## src/rtl/req_arbiter.sv

```systemverilog
// req_arbiter: four-way round-robin request arbiter with sticky pending/timeout flags and a forced gap between grants.
module req_arbiter #(
  parameter int TIMEOUT = 15
) (
  input  logic       CP,
  input  logic       MR,
  input  logic [3:0] _REQ,
  input  logic       ACK,
  output logic [3:0] GNT,
  output logic       VALID,
  output logic [1:0] ID,
  output logic [3:0] PEND,
  output logic [3:0] ERR
);
  typedef enum logic [1:0] {IDLE, GRANT, GAP} state_t;
  state_t state, state_nx;
  logic [1:0] ptr, ptr_nx, id_nx, pick, idx;
  logic [3:0] cnt, cnt_nx, gnt_nx, pend_nx, err_nx, clr;
  logic done;
  assign VALID = |GNT;
  always_comb begin
    pick = ptr;
    idx = ptr;
    for (int k = 3; k >= 0; k--) begin
      idx = ptr + 2'(k);
      pick = PEND[idx] ? idx : pick;
    end
  end
  always_comb begin
    state_nx = state;
    ptr_nx = ptr;
    id_nx = ID;
    cnt_nx = cnt;
    gnt_nx = GNT;
    err_nx = ERR;
    clr = '0;
    done = ACK || cnt == 4'(TIMEOUT - 1);
    case (state)
      IDLE: if (|PEND) begin
        state_nx = GRANT;
        id_nx = pick;
        gnt_nx = 4'b1 << pick;
        cnt_nx = '0;
      end
      GRANT: if (done) begin
        state_nx = GAP;
        gnt_nx = '0;
        id_nx = '0;
        ptr_nx = ID + 2'd1;
        cnt_nx = '0;
        clr = 4'b1 << ID;
        err_nx = ACK ? ERR : ERR | clr;
      end else cnt_nx = cnt + 4'd1;
      GAP: state_nx = IDLE;
      default: state_nx = IDLE;
    endcase
    // a new request on the clearing edge keeps the flag set
    pend_nx = (PEND & ~clr) | ~_REQ;
  end
  always_ff @(posedge CP or posedge MR) begin
    if (MR) begin
      state <= IDLE;
      GNT <= '0;
      ID <= '0;
      PEND <= '0;
      ERR <= '0;
      ptr <= '0;
      cnt <= '0;
    end else begin
      state <= state_nx;
      GNT <= gnt_nx;
      ID <= id_nx;
      PEND <= pend_nx;
      ERR <= err_nx;
      ptr <= ptr_nx;
      cnt <= cnt_nx;
    end
  end
endmodule

```

## config.mk

```make
export PLATFORM = asap7
export DESIGN_NAME = req_arbiter
export DESIGN_NICKNAME = d
export VERILOG_FILES = /design/src/rtl/req_arbiter.sv
export SDC_FILE = /design/constraint.sdc
export NUM_CORES = 1
export LEC_CHECK = 0
export BUFFER_PORTS_ARGS = -buffer_cell BUFx2_ASAP7_75t_R
export CAP_MARGIN = 20
export CORE_ASPECT_RATIO = 1.1
export CORE_MARGIN = 1
export CORE_UTILIZATION = 42
export CORNER = WC
export CTS_CLUSTER_SIZE = 14
export DETAILED_ROUTE_END_ITERATION = 8
export PLACE_DENSITY = 0.7
export SYNTH_ARGS = -nofsm -noshare
export SYNTH_HDL_FRONTEND = slang
export SYNTH_SLANG_ARGS = --single-unit
```

## constraint.sdc

```tcl
# times in ps, capacitances in fF
create_clock -name CP -period 510 [get_ports CP]
set_input_delay 25.5 -clock CP [delete_from_list [all_inputs] [get_ports CP]]
set_output_delay 25.5 -clock CP [all_outputs]
set_load 1 [all_outputs]
```

Word-level counts from Yosys, hierarchy flattened
Index checks and enable logic that the tools add are counted.

Register bits: 22.

Add/sub/neg operators: 5. $lt $le $gt $ge: 4. Equal/unequal tests: 4. Shift-type cells: 2. Multiplexer cells: 26. Bitwise operators: 6. Reduce and logical (&&, ||, !) cells: 10.

Operators by type and width (number): 2-to-1 mux 4 bit (6); 2-to-1 mux 2 bit (8); one-hot mux 4 bit (2 select lines) (2); < comparator 2 x 3 -> 1 bit, second input constant (4); binary-select mux 1 bit (select 2 bit) (4); NOT 4 bit (2); OR 4 bit (2); one-hot mux 2 bit (2 select lines) (2); OR reduction 4 bit (2); << shifter 1 x 2 -> 4 bit, first input constant (2); AND reduction 2 bit (3); AND reduction 3 bit (2); adder 2 x 1 -> 2 bit, second input constant (2); adder 2 bit, second input constant (2); adder 4 x 1 -> 4 bit, second input constant (1); AND 4 bit (1); equality test 4 bit, second input constant (1); 2-to-1 mux 1 bit (4); != test 2 bit, second input constant (2); equality test 2 x 1 -> 1 bit, second input constant (1); zero test 2 bit (1); nonzero test 2 bit (1); logical OR 1 bit (1); NOT 1 bit (1).

Longest topological paths before layout
Gate-level depths: netlist (run 1).

Depth in word-level cells: 10. Gate-level depth with buffers: 7. Depth with buffers taken out: 6.

Least setup slack after synthesis (run 1)
No wires, ideal clock.

Path kind: reg2reg. From: reg PEND[1]. To: reg cnt[3]. Arrival: 338.2 ps. Data required time: 476.8 ps. Setup slack: 138.6 ps. Cell stages (with the launch flop): 7. Period minus slack after synthesis: 371.4 ps. Cell sequence: DFFASRHQNx1 -> BUFx12f -> AND5x1 -> OR3x1 -> OR3x1 -> XNOR2x1 -> AND2x4.

Cells in the longest elaborated chain, start to end: 3.

RTL lines: from (decl) (RTL line 12) `output logic [3:0] PEND,`; from (signal assigned) (RTL line 73) `PEND <= pend_nx;`; OR reduction 4 bit (RTL line 39) `IDLE: if (|PEND) begin`; != test 2 bit (no line); AND reduction 2 bit (no line); to (signal assigned) (RTL line 76) `cnt <= cnt_nx;`; to (decl) (RTL line 18) `logic [3:0] cnt, cnt_nx, gnt_nx, pend_nx, err_nx, clr;`.

Every way passes these cells. A chain may end at the register's enable or synchronous reset.

Worst setup path after layout (run 1)
From: reg cnt[1]. To: reg PEND[3].

Cells in the longest elaborated chain, start to end: 7.

RTL lines: equality test 4 bit (RTL line 37) `done = ACK || cnt == 4'(TIMEOUT - 1);`; logical OR 1 bit (RTL line 37); 2-to-1 mux 4 bit (RTL line 45) `GRANT: if (done) begin`; 2-to-1 mux 4 bit (RTL line 38) `case (state)`; NOT 4 bit (RTL line 58) `pend_nx = (PEND & ~clr) | ~_REQ;`; AND 4 bit (RTL line 58); OR 4 bit (RTL line 58); named net pend_nx[3] (RTL line 18).

The timed path passes the listed nets, and every way through them passes these cells.

==> results of run 1 <==
## sequential cells by signal, indices dropped and copies added, names as in the netlist
register  flops
ERR           4
GNT           4
ID            2
PEND          4
cnt           4
ptr           2
state         2
## power by group through the flow
stage | Combinational [W] | Clock [W] | Sequential [W]
floorplan | 0.0000689 | 0 | 0.0000654
global placement | 0.0000764 | 0 | 0.0000687
detailed placement | 0.0000771 | 0 | 0.0000690
CTS | 0.0000790 | 0.0000162 | 0.0000678
global route | 0.0000831 | 0.0000172 | 0.0000690
finish | 0.0000785 | 0.0000156 | 0.0000677
## worst max path at each step
stage / to / slack (ps) / startpoint / cells after the start
6_report: PEND[3]$_DFF_PP0_ / 91 / cnt[1]$_DFFE_PP0P_ / 7
5_1_grt: PEND[3]$_DFF_PP0_ / 72 / cnt[1]$_DFFE_PP0P_ / 7
4_1_cts: PEND[3]$_DFF_PP0_ / 89 / cnt[1]$_DFFE_PP0P_ / 7
3_5_place_dp: cnt[3]$_DFFE_PP0P_ / 101 / PEND[1]$_DFF_PP0_ / 5
3_3_place_gp: cnt[3]$_DFFE_PP0P_ / 106 / PEND[1]$_DFF_PP0_ / 5
2_1_floorplan: cnt[3]$_DFFE_PP0P_ / 139 / PEND[1]$_DFF_PP0_ / 6
## worst max-delay path: cells and delay by family, from the launching register on
family / cells / cell delay (ps)
and+or+nand+nor: 3 / 133
DFF: 1 / 118
AOI/OAI and AO/OA: 2 / 81
buffers and inverters: 2 / 60
## cell usage after synthesis, drive strengths merged
| master | n |
|---|---|
| INV | 24 |
| DFFASRHQN | 22 |
| OAI21 | 9 |
| NAND2 | 7 |
| OR3 | 6 |
| BUF | 5 |
| NOR2 | 5 |
| AND2 | 4 |
| AND3 | 4 |
| AO21 | 4 |
| AO22 | 3 |
| OA21 | 3 |
| AND4 | 2 |
| AO32 | 2 |
| AOI21 | 2 |
| OAI22 | 2 |
| AND5 | 1 |
| AO221 | 1 |
| AO31 | 1 |
| AOI221 | 1 |
| NAND3 | 1 |
| OA211 | 1 |
| OR2 | 1 |
| OR4 | 1 |
| TIEHI | 1 |
| XNOR2 | 1 |
| XOR2 | 1 |
## logic make-up after synthesis
family	count (synthesis)	share of synthesized area [%]
and+or+nand+nor	32	17.8
AOI/OAI and AO/OA	29	20.7
buffers and inverters	29	10.6
DFF	22	48.6
xor gates and xnor gates	2	1.95
other	1	0.255
## cell type report
type	count	area (sq um)
inverter	24	1.21
fill	217	17.7
tie	22	0.962
sequential	22	8.34
multi-input combinational	63	6.95
tap	48	1.40
timing repair buffer	33	2.41
clock buffer	3	0.219
## per-stage QoR
stage	instances	hold WS (ps)	total power [W]	util (%)	cell area (sq um)
after global placement	201	39.1	0.000145	52.2	20.5
after CTS	215	1.52	0.000163	54.8	21.5
final	215	4.11	0.000162	54.8	21.5
after detailed placement	201	39.2	0.000146	52.2	20.5
after floorplan	136	14.0	0.000134	-	18.1
after global routing	215	0.147	0.000169	54.8	21.5
## routing by layer
layer,vias to the layer above,part of all wire [%],global-route usage (%)
M6,0,0,0
M3,49,53,12.0
M2,614,34,10.6
M5,0,3.5,1.83
M1,460,-,-
M4,14,8.7,2.27
M7,-,0,0
==> impl_metrics.json, run 1 <==
{
  "clockBufferDepth": 2,
  "rr_worst_depth": 7,
  "ctsResizeCount": 0,
  "dp_hpwl_um": 230,
  "ys_warn_count": 1,
  "period_share_pct": 82.2,
  "finalWirelength_um": 286,
  "placementRows": 24,
  "synth_area_leader_cell": "DFFASRHQNx1",
  "diodes": 0,
  "portBuffers": 21,
  "final_antenna_net_count": 0,
  "dr_wl_m4_um": 25,
  "clk_latency_ps": 68,
  "ctsRootBufferMaster": "BUFx2",
  "setup_viol": 0,
  "core_sq_um": 39.2,
  "p_clk_share_pct": 9.6,
  "dieArea_sq_um": 70.4,
  "cp_slowest_cell": "DFFASRHQNx1",
  "htree_levels": 1,
  "cts_tree": "built",
  "track_usage_pct": 5.50,
  "hold_path_class": "primary input to flip-flop",
  "synth.cell_area_sq_um": 17.2,
  "ioPinCount": 22,
  "tns_ps": 0,
  "p_leak_nw": 191,
  "min-delay-start": "ACK",
  "reg2reg_to": "PEND[3]$_DFF_PP0_",
  "wl_per_cell_um": 1.33,
  "final_layout_size_suffix_gt1_share_pct": 31.1,
  "cp_max_fo": 11,
  "place.gp.congestion": 0.508,
  "cpPeakStageDelay_ps": 118,
  "combPwrFrac_pct": 48.5,
  "clk_pin_slew_ps": 52,
  "arrival_ps": 462,
  "finalCriticalPeriod_ps": 419,
  "path_class": "flip-flop to flip-flop",
  "vias": 1137,
  "worstPathCellList": "NOR2x1 -> AO31x2 -> NAND3x1 -> INVx2 -> AO21x1 -> NAND2x1 -> BUFx2",
  "syn_to_final_growth_pct": 25.2,
  "final_common_cell": "BUFx2",
  "die_y_um": 8.70,
  "swShare_pct": 41.1,
  "status": "finished, final reports clean",
  "synth_top_area_share_pct": 48.6,
  "numClockSinks": 22,
  "finalHoldViolCount": 0,
  "max-slew-margin-rel_pct": 50.4,
  "vias_per_cell": 5.29,
  "initial_core_util_pct": 43.8,
  "hold_end": "ERR[0]$_DFFE_PP0P_",
  "postCtsSetupBuffers": 0,
  "wl_m3_um": 153,
  "critPathLaunchType": "flip-flop",
  "synthTopCellsByArea": "DFFASRHQNx1, OAI21x1, INVx1, NAND2x1, OR3x1",
  "min_path_cells": 3,
  "pre_cts_ws_ps": 101,
  "syn_avg_cell_area_sq_um": 0.149,
  "r2r-start": "cnt[1]$_DFFE_PP0P_",
  "tightest_slew_ps": 159,
  "drc": 0,
  "vdd_drop_max_uv": 1910,
  "grt_pass1_wl_um": 505,
  "dr.pass1.iters": 3,
  "synth_cells": 115,
  "ys_ff_latch": 22,
  "p_sw_w": 0.0000665,
  "setup_slack_ps": 90.9,
  "slew_viol_final": 0,
  "end_kind": "flip-flop",
  "seqPwrFrac_pct": 41.9,
  "drt-initial-drc-count": 5,
  "grt_max_degree": 23,
  "gr-total-overflow": 0,
  "crit_required_ps": 553,
  "rsz0062_at_grt": "no",
  "power.density_nw_per_um2": 7530,
  "wl_m2_um": 96,
  "grt_pass1_vias": 1188,
  "final_net_count": 176,
  "fmax_ghz": 2.39,
  "worst_clock_skew_ps": 6.43,
  "r2r_slack_ps": 91,
  "cap_violations": 0,
  "internal_power_w": 0.0000951,
  "ys_seq_area_share_pct": 48.6,
  "final_cell_mix": "BUFx2, DFFASRHQNx1, TIEHIx1, INVx1, OAI21x1",
  "cts-buffers-inserted": 3,
  "cts_hold_buf": 11,
  "synth.distinct_cells": 31,
  "die_w_um": 8.09
}
(Power assumes the default switching activity.)
==> run 2: changes to the inputs <==
ABC_AREA = 1   (was not set)
PLACE_DENSITY = 0.69   (was 0.7)
clock period = 440 ps   (was 510 ps; I/O delays follow)
==> run 2 against run 1 <==
Critical endpoint is now GNT[1]$_DFFE_PP0P_; maximum frequency grew 0.48%; synthesized cell count is 32% higher; total power grew 80%; clock-buffer cell count unchanged; combinational power rose to 2.6 times the previous value; first-iteration DRC count grew to 3.8 times the previous value; utilization grew 0.27 points; die area is 14% higher; via count increased by 24%; synthesized area grew 19%.
==> impl_metrics.json, run 2 <==
{
  "vdd_drop_max_uv": 2620,
  "final_net_count": 220,
  "fmax_ghz": 2.40,
  "ys.flop_type": "DFFASRHQNx1",
  "hold_end": "ERR[1]$_DFFE_PP0P_",
  "syn_to_final_growth_pct": 25.1,
  "reg2reg_to": "GNT[1]$_DFFE_PP0P_",
  "clk_pin_slew_ps": 62,
  "r2r_slack_ps": 23,
  "synth.cell_area_sq_um": 20.4,
  "cp_max_fo": 4,
  "arrival_ps": 458,
  "worstPathCellList": "INVx2 -> NAND2x2 -> NAND2x2 -> NAND2x2 -> NAND2x2 -> INVx1 -> AOI21x1 -> OAI21x1 -> OAI21x1",
  "setup_viol": 0,
  "cpPeakStageDelay_ps": 140,
  "final_common_cell": "BUFx2",
  "drt-initial-drc-count": 19,
  "ys_seq_area_share_pct": 40.9,
  "rr_worst_depth": 9,
  "total_power_w": 0.000291,
  "grt_pass1_vias": 1431,
  "synth_top_area_share_pct": 40.9,
  "cp_slowest_cell": "DFFASRHQNx1",
  "dr.pass1.iters": 3,
  "final_layout_size_suffix_gt1_share_pct": 32.1,
  "wl_per_cell_um": 1.36,
  "multi_input_area_sq_um": 9.78,
  "cap_violations": 0,
  "async_reset_ff_share_pct": 100,
  "dieArea_sq_um": 80.4,
  "rsz0062_at_grt": "no",
  "syn_avg_cell_area_sq_um": 0.134,
  "final_util_pct": 55.1,
  "min_path_cells": 4,
  "hold_path_class": "primary input to flip-flop",
  "tightest_slew_ps": 147,
  "min-delay-start": "ACK",
  "yosysMostFrequentCell": "INVx1",
  "synthTopCellsByArea": "DFFASRHQNx1, NAND2x1, OAI21x1, AO21x1, INVx1",
  "ioPinCount": 22,
  "tns_ps": 0,
  "worst_clock_skew_ps": 9.45,
  "power.density_nw_per_um2": 11400,
  "synth_cells": 152,
  "slew_viol_final": 0,
  "ys_ff_latch": 22,
  "r2r-start": "PEND[1]$_DFF_PP0_",
  "status": "finished, final reports clean",
  "p_leak_nw": 232,
  "synth.distinct_cells": 28,
  "finalWirelength_um": 358,
  "finalHoldViolCount": 0,
  "max-slew-margin-rel_pct": 54.0,
  "clk_latency_ps": 72,
  "die_y_um": 9.30,
  "cpMostUsedCell": "NAND2x2",
  "critPathLaunchType": "flip-flop",
  "seqCellArea_sq_um": 8.34,
  "core_sq_um": 46.2,
  "final_antenna_net_count": 0,
  "final_cell_mix": "BUFx2, INVx1, DFFASRHQNx1, TIEHIx1, NAND2x1",
  "gr-total-overflow": 0,
  "cts-buffers-inserted": 3,
  "crit_required_ps": 481,
  "ctsRootBufferMaster": "BUFx2",
  "period_share_pct": 94.8,
  "die_w_um": 8.64,
  "dp_hpwl_um": 286,
  "path_class": "flip-flop to flip-flop",
  "placementRows": 26,
  "numClockSinks": 22,
  "grt_pass1_wl_um": 609,
  "grt_max_degree": 23,
  "yosys-top-cells-count": "INVx1, DFFASRHQNx1, NAND2x1",
  "initial_core_util_pct": 44.0,
  "fillers": 271,
  "ys_warn_count": 1,
  "place.gp.congestion": 0.535,
  "finalCriticalPeriod_ps": 417,
  "portBuffers": 21,
  "synth_area_leader_cell": "DFFASRHQNx1",
  "track_usage_pct": 5.79,
  "clockBufferDepth": 2,
  "vias_per_cell": 5.33,
  "drc": 0,
  "ctsResizeCount": 0,
  "vias": 1408,
  "cts_tree": "built",
  "end_kind": "flip-flop",
  "htree_levels": 1,
  "diodes": 0
}
==> run 2: worst max-delay path by stage <==
| stage | start | end | slack [ps] | cells past startpoint |
|---|---|---|---|---|
| 5_1_grt | ptr[0]$_DFFE_PP0P_ | GNT[2]$_DFFE_PP0P_ | 10 | 10 |
| 4_1_cts | ptr[1]$_DFFE_PP0P_ | GNT[1]$_DFFE_PP0P_ | 14 | 7 |
| 2_1_floorplan | ptr[0]$_DFFE_PP0P_ | GNT[2]$_DFFE_PP0P_ | 51 | 10 |
| 3_5_place_dp | ptr[1]$_DFFE_PP0P_ | GNT[1]$_DFFE_PP0P_ | 26 | 7 |
| 6_report | PEND[1]$_DFF_PP0_ | GNT[1]$_DFFE_PP0P_ | 23 | 9 |
| 3_3_place_gp | ptr[1]$_DFFE_PP0P_ | GNT[3]$_DFFE_PP0P_ | 35 | 7 |
==> run 2: through the flow <==
step / instance area (sq um) / setup slack [ps] / hold slack [ps] / instances
after floorplan: 21.3 / 50.6 / 10.5 / 173
after global placement: 24.0 / 34.6 / 35.9 / 245
after detailed placement: 24.0 / 25.8 / 36.1 / 245
after CTS: 25.3 / 13.6 / 4.25 / 263
after global routing: 25.5 / 9.82 / 4.45 / 264
final: 25.5 / 22.9 / 4.12 / 264
==> run 2: cell families after synthesis <==
group	count (synthesis)	share of synthesized area, %
buf+inv	36	10.8
simple gates	57	28.7
compound gates	33	16.8
flops	22	40.9
other cells	1	0.215
xor+xnor	3	2.51
==> run 2: power breakdown <==
part | switching [W] | total, W | internal (W)
Combinational | 0.000121 | 0.000201 | 0.0000805
Clock | 0.0000142 | 0.0000205 | 0.00000632
Sequential | 0.0000113 | 0.0000693 | 0.0000580
Total | 0.000146 | 0.000291 | 0.000145
==> run 2: final cells by class <==
class / instances / area share (%)
multi-input combinational: 93 / 38.4
sequential: 22 / 32.7
tap: 52 / 5.95
clock inverter: 1 / 0.286
inverter: 32 / 6.29
timing repair buffer: 39 / 11.7
clock buffer: 3 / 0.858
tie: 22 / 3.78
==> run 2: worst max-delay path: cells and delay by family, from the launching register on <==
family          cells  cell delay, ps
flops               1             140
compound gates      3              87
buf+inv             2              57
simple gates        4              99
==> run 2: metal layers <==
layer	up-vias	routed length, um	track usage (%)
M1	564	-	-
M2	760	119	11.3
M3	66	200	13.2
M4	18	23	1.06
M5	0	16	2.34
M6	0	0	0
M7	-	0	0
==> run 2: what timing repair did <==
item,CTS,global route
endpoints found under the hold margin,21,0
endpoints found under the setup margin,0,2
setup buffers,0,1
hold buffers,14,0
==> run 3: changes to the inputs <==
ABC_AREA = not set   (was 1)
CORE_ASPECT_RATIO = 2   (was 1.1)
PLACE_DENSITY = 0.7   (was 0.69)
==> run 3 against run 2 <==
Sequential power is 12% higher; sequential share of layout area is 4.0 points higher; hold slack better by 15 ps; global-route usage hardly changed; setup slack better by 2.7 ps; largest cell class is now sequential cells; maximum frequency is 0.66% higher; wire length is 11% lower; first-iteration DRC count is 53% lower; non-clock buffer count is 1 higher; critical endpoint is now PEND[3]$_DFF_PP0_; combinational power is 52% lower; register-to-register slack better by 3 ps; sequential cell count stayed put.
==> impl_metrics.json, run 3 (same netlist as run 1, synthesis figures left out) <==
{
  "fmax_ghz": 2.41,
  "syn_to_final_growth_pct": 32.3,
  "rsz0062_at_grt": "no",
  "clk_pin_slew_ps": 57,
  "finalWirelength_um": 317,
  "dieArea_sq_um": 72.0,
  "path_class": "flip-flop to flip-flop",
  "tns_ps": 0,
  "final_layout_size_suffix_gt1_share_pct": 34.3,
  "vias": 1243,
  "finalHoldViolCount": 0,
  "status": "finished, final reports clean",
  "cp_max_fo": 10,
  "track_usage_pct": 5.77,
  "gr-total-overflow": 0,
  "hold_path_class": "primary input to flip-flop",
  "place.gp.congestion": 0.526,
  "numClockSinks": 22,
  "cp-startpoint": "cnt[2]$_DFFE_PP0P_",
  "use_m3_pct": 14.0,
  "vias_per_cell": 5.16,
  "slew_viol_final": 0,
  "final_common_cell": "BUFx2",
  "reg2reg_to": "PEND[3]$_DFF_PP0_",
  "grt_max_degree": 23,
  "cts-buffers-inserted": 3,
  "final_cell_mix": "BUFx2, DFFASRHQNx1, TIEHIx1, INVx1, OAI21x1",
  "setup_viol": 0,
  "clk_latency_ps": 71,
  "r2r_slack_ps": 26,
  "finalCriticalPeriod_ps": 414,
  "postCtsSetupBuffers": 0,
  "power.density_nw_per_um2": 8750,
  "final_net_count": 183,
  "p_leak_nw": 203,
  "hold_slack_ps": 18.7,
  "final_antenna_net_count": 0,
  "dp_hpwl_um": 261,
  "grt_pass1_wl_um": 532,
  "m4_usage_pct": 1.47,
  "crit_required_ps": 486,
  "diodes": 0,
  "max-slew-margin-rel_pct": 50.4,
  "placementRows": 33,
  "portBuffers": 21,
  "die_w_um": 6.52,
  "core_sq_um": 39.9,
  "critPathCapture": "PEND[3]$_DFF_PP0_",
  "drc": 0,
  "end_kind": "flip-flop",
  "busiest_layer": "M3",
  "ctsRootBufferMaster": "BUFx2",
  "clockBufferDepth": 2,
  "ctsResizeCount": 0,
  "rr_worst_depth": 7,
  "initial_core_util_pct": 43.0,
  "critPathLaunchType": "flip-flop",
  "vdd_drop_max_uv": 2720,
  "cap_violations": 0,
  "grtUsagem2_pct": 10.1,
  "drt-initial-drc-count": 9,
  "period_share_pct": 94.2,
  "grt_pass1_vias": 1229,
  "r2r-start": "cnt[2]$_DFFE_PP0P_",
  "tightest_slew_ps": 159,
  "cts_tree": "built",
  "arrival_ps": 460,
  "htree_levels": 1,
  "dr.pass1.iters": 2,
  "worst_clock_skew_ps": 6.81,
  "wl_per_cell_um": 1.32,
  "die_y_um": 11.0,
  "ioPinCount": 22
}
## run 3: area by class of cell
| cell class | instances | area (sq um) |
|---|---|---|
| fillers | 245 | 17.2 |
| well taps | 66 | 1.92 |
| multi-input cells | 63 | 6.95 |
| inverters | 24 | 1.21 |
| flip-flops and latches | 22 | 8.34 |
| clock buffers | 4 | 0.394 |
| repair buffers | 40 | 2.92 |
| tie cells | 22 | 0.962 |
## run 3: power breakdown
| part | leakage, nW | internal [W] | switching (W) |
|---|---|---|---|
| Combinational | 142 | 0.0000462 | 0.0000497 |
| Clock | 6.13 | 0.0000115 | 0.0000138 |
| Sequential | 55.6 | 0.0000604 | 0.0000169 |
| Total | 203 | 0.000118 | 0.0000804 |
## run 3: timing repair
action | in CTS | in global routing
hold endpoints to repair | 18 | 0
setup endpoints to repair | 0 | 0
hold buffers | 14 | 0
## run 3: metal layers
metal,wire length (um),share of wire (%)
M2,101,32
M3,188,59
M4,17,5.4
M5,10,3.2
M6,0,0
M7,0,0
## run 3: how the worst min path moves through the flow
stage	from	endpoint	slack [ps]	cells after the start
after floorplan	_REQ[0]	PEND[0]$_DFF_PP0_	11	1
after global placement	_REQ[0]	PEND[0]$_DFF_PP0_	36	2
after detailed placement	_REQ[2]	PEND[2]$_DFF_PP0_	36	2
after CTS	_REQ[2]	PEND[2]$_DFF_PP0_	18	5
after global routing	_REQ[2]	PEND[2]$_DFF_PP0_	18	5
final	ACK	ERR[2]$_DFFE_PP0P_	19	4
## run 3: through the flow
step | util (%) | total power [W] | area [sq um] | worst slack (ps) | instances
global placement | 53.3 | 0.000171 | 21.3 | 47.9 | 223
CTS | 56.8 | 0.000200 | 22.7 | 28.1 | 241
detailed placement | 53.3 | 0.000173 | 21.3 | 42.0 | 223
floorplan | - | 0.000156 | 18.1 | 68.6 | 136
global route | 56.8 | 0.000207 | 22.7 | 12.2 | 241
finish | 56.8 | 0.000199 | 22.7 | 25.6 | 241
## run 3: critical path, cell delays in order, from the launching register on
cell and delay [ps]:
DFFASRHQNx1 116, NOR2x1 31, AO31x2 38, NAND3x1 82
INVx2 34, AO21x1 43, NAND2x1 17, BUFx2 27
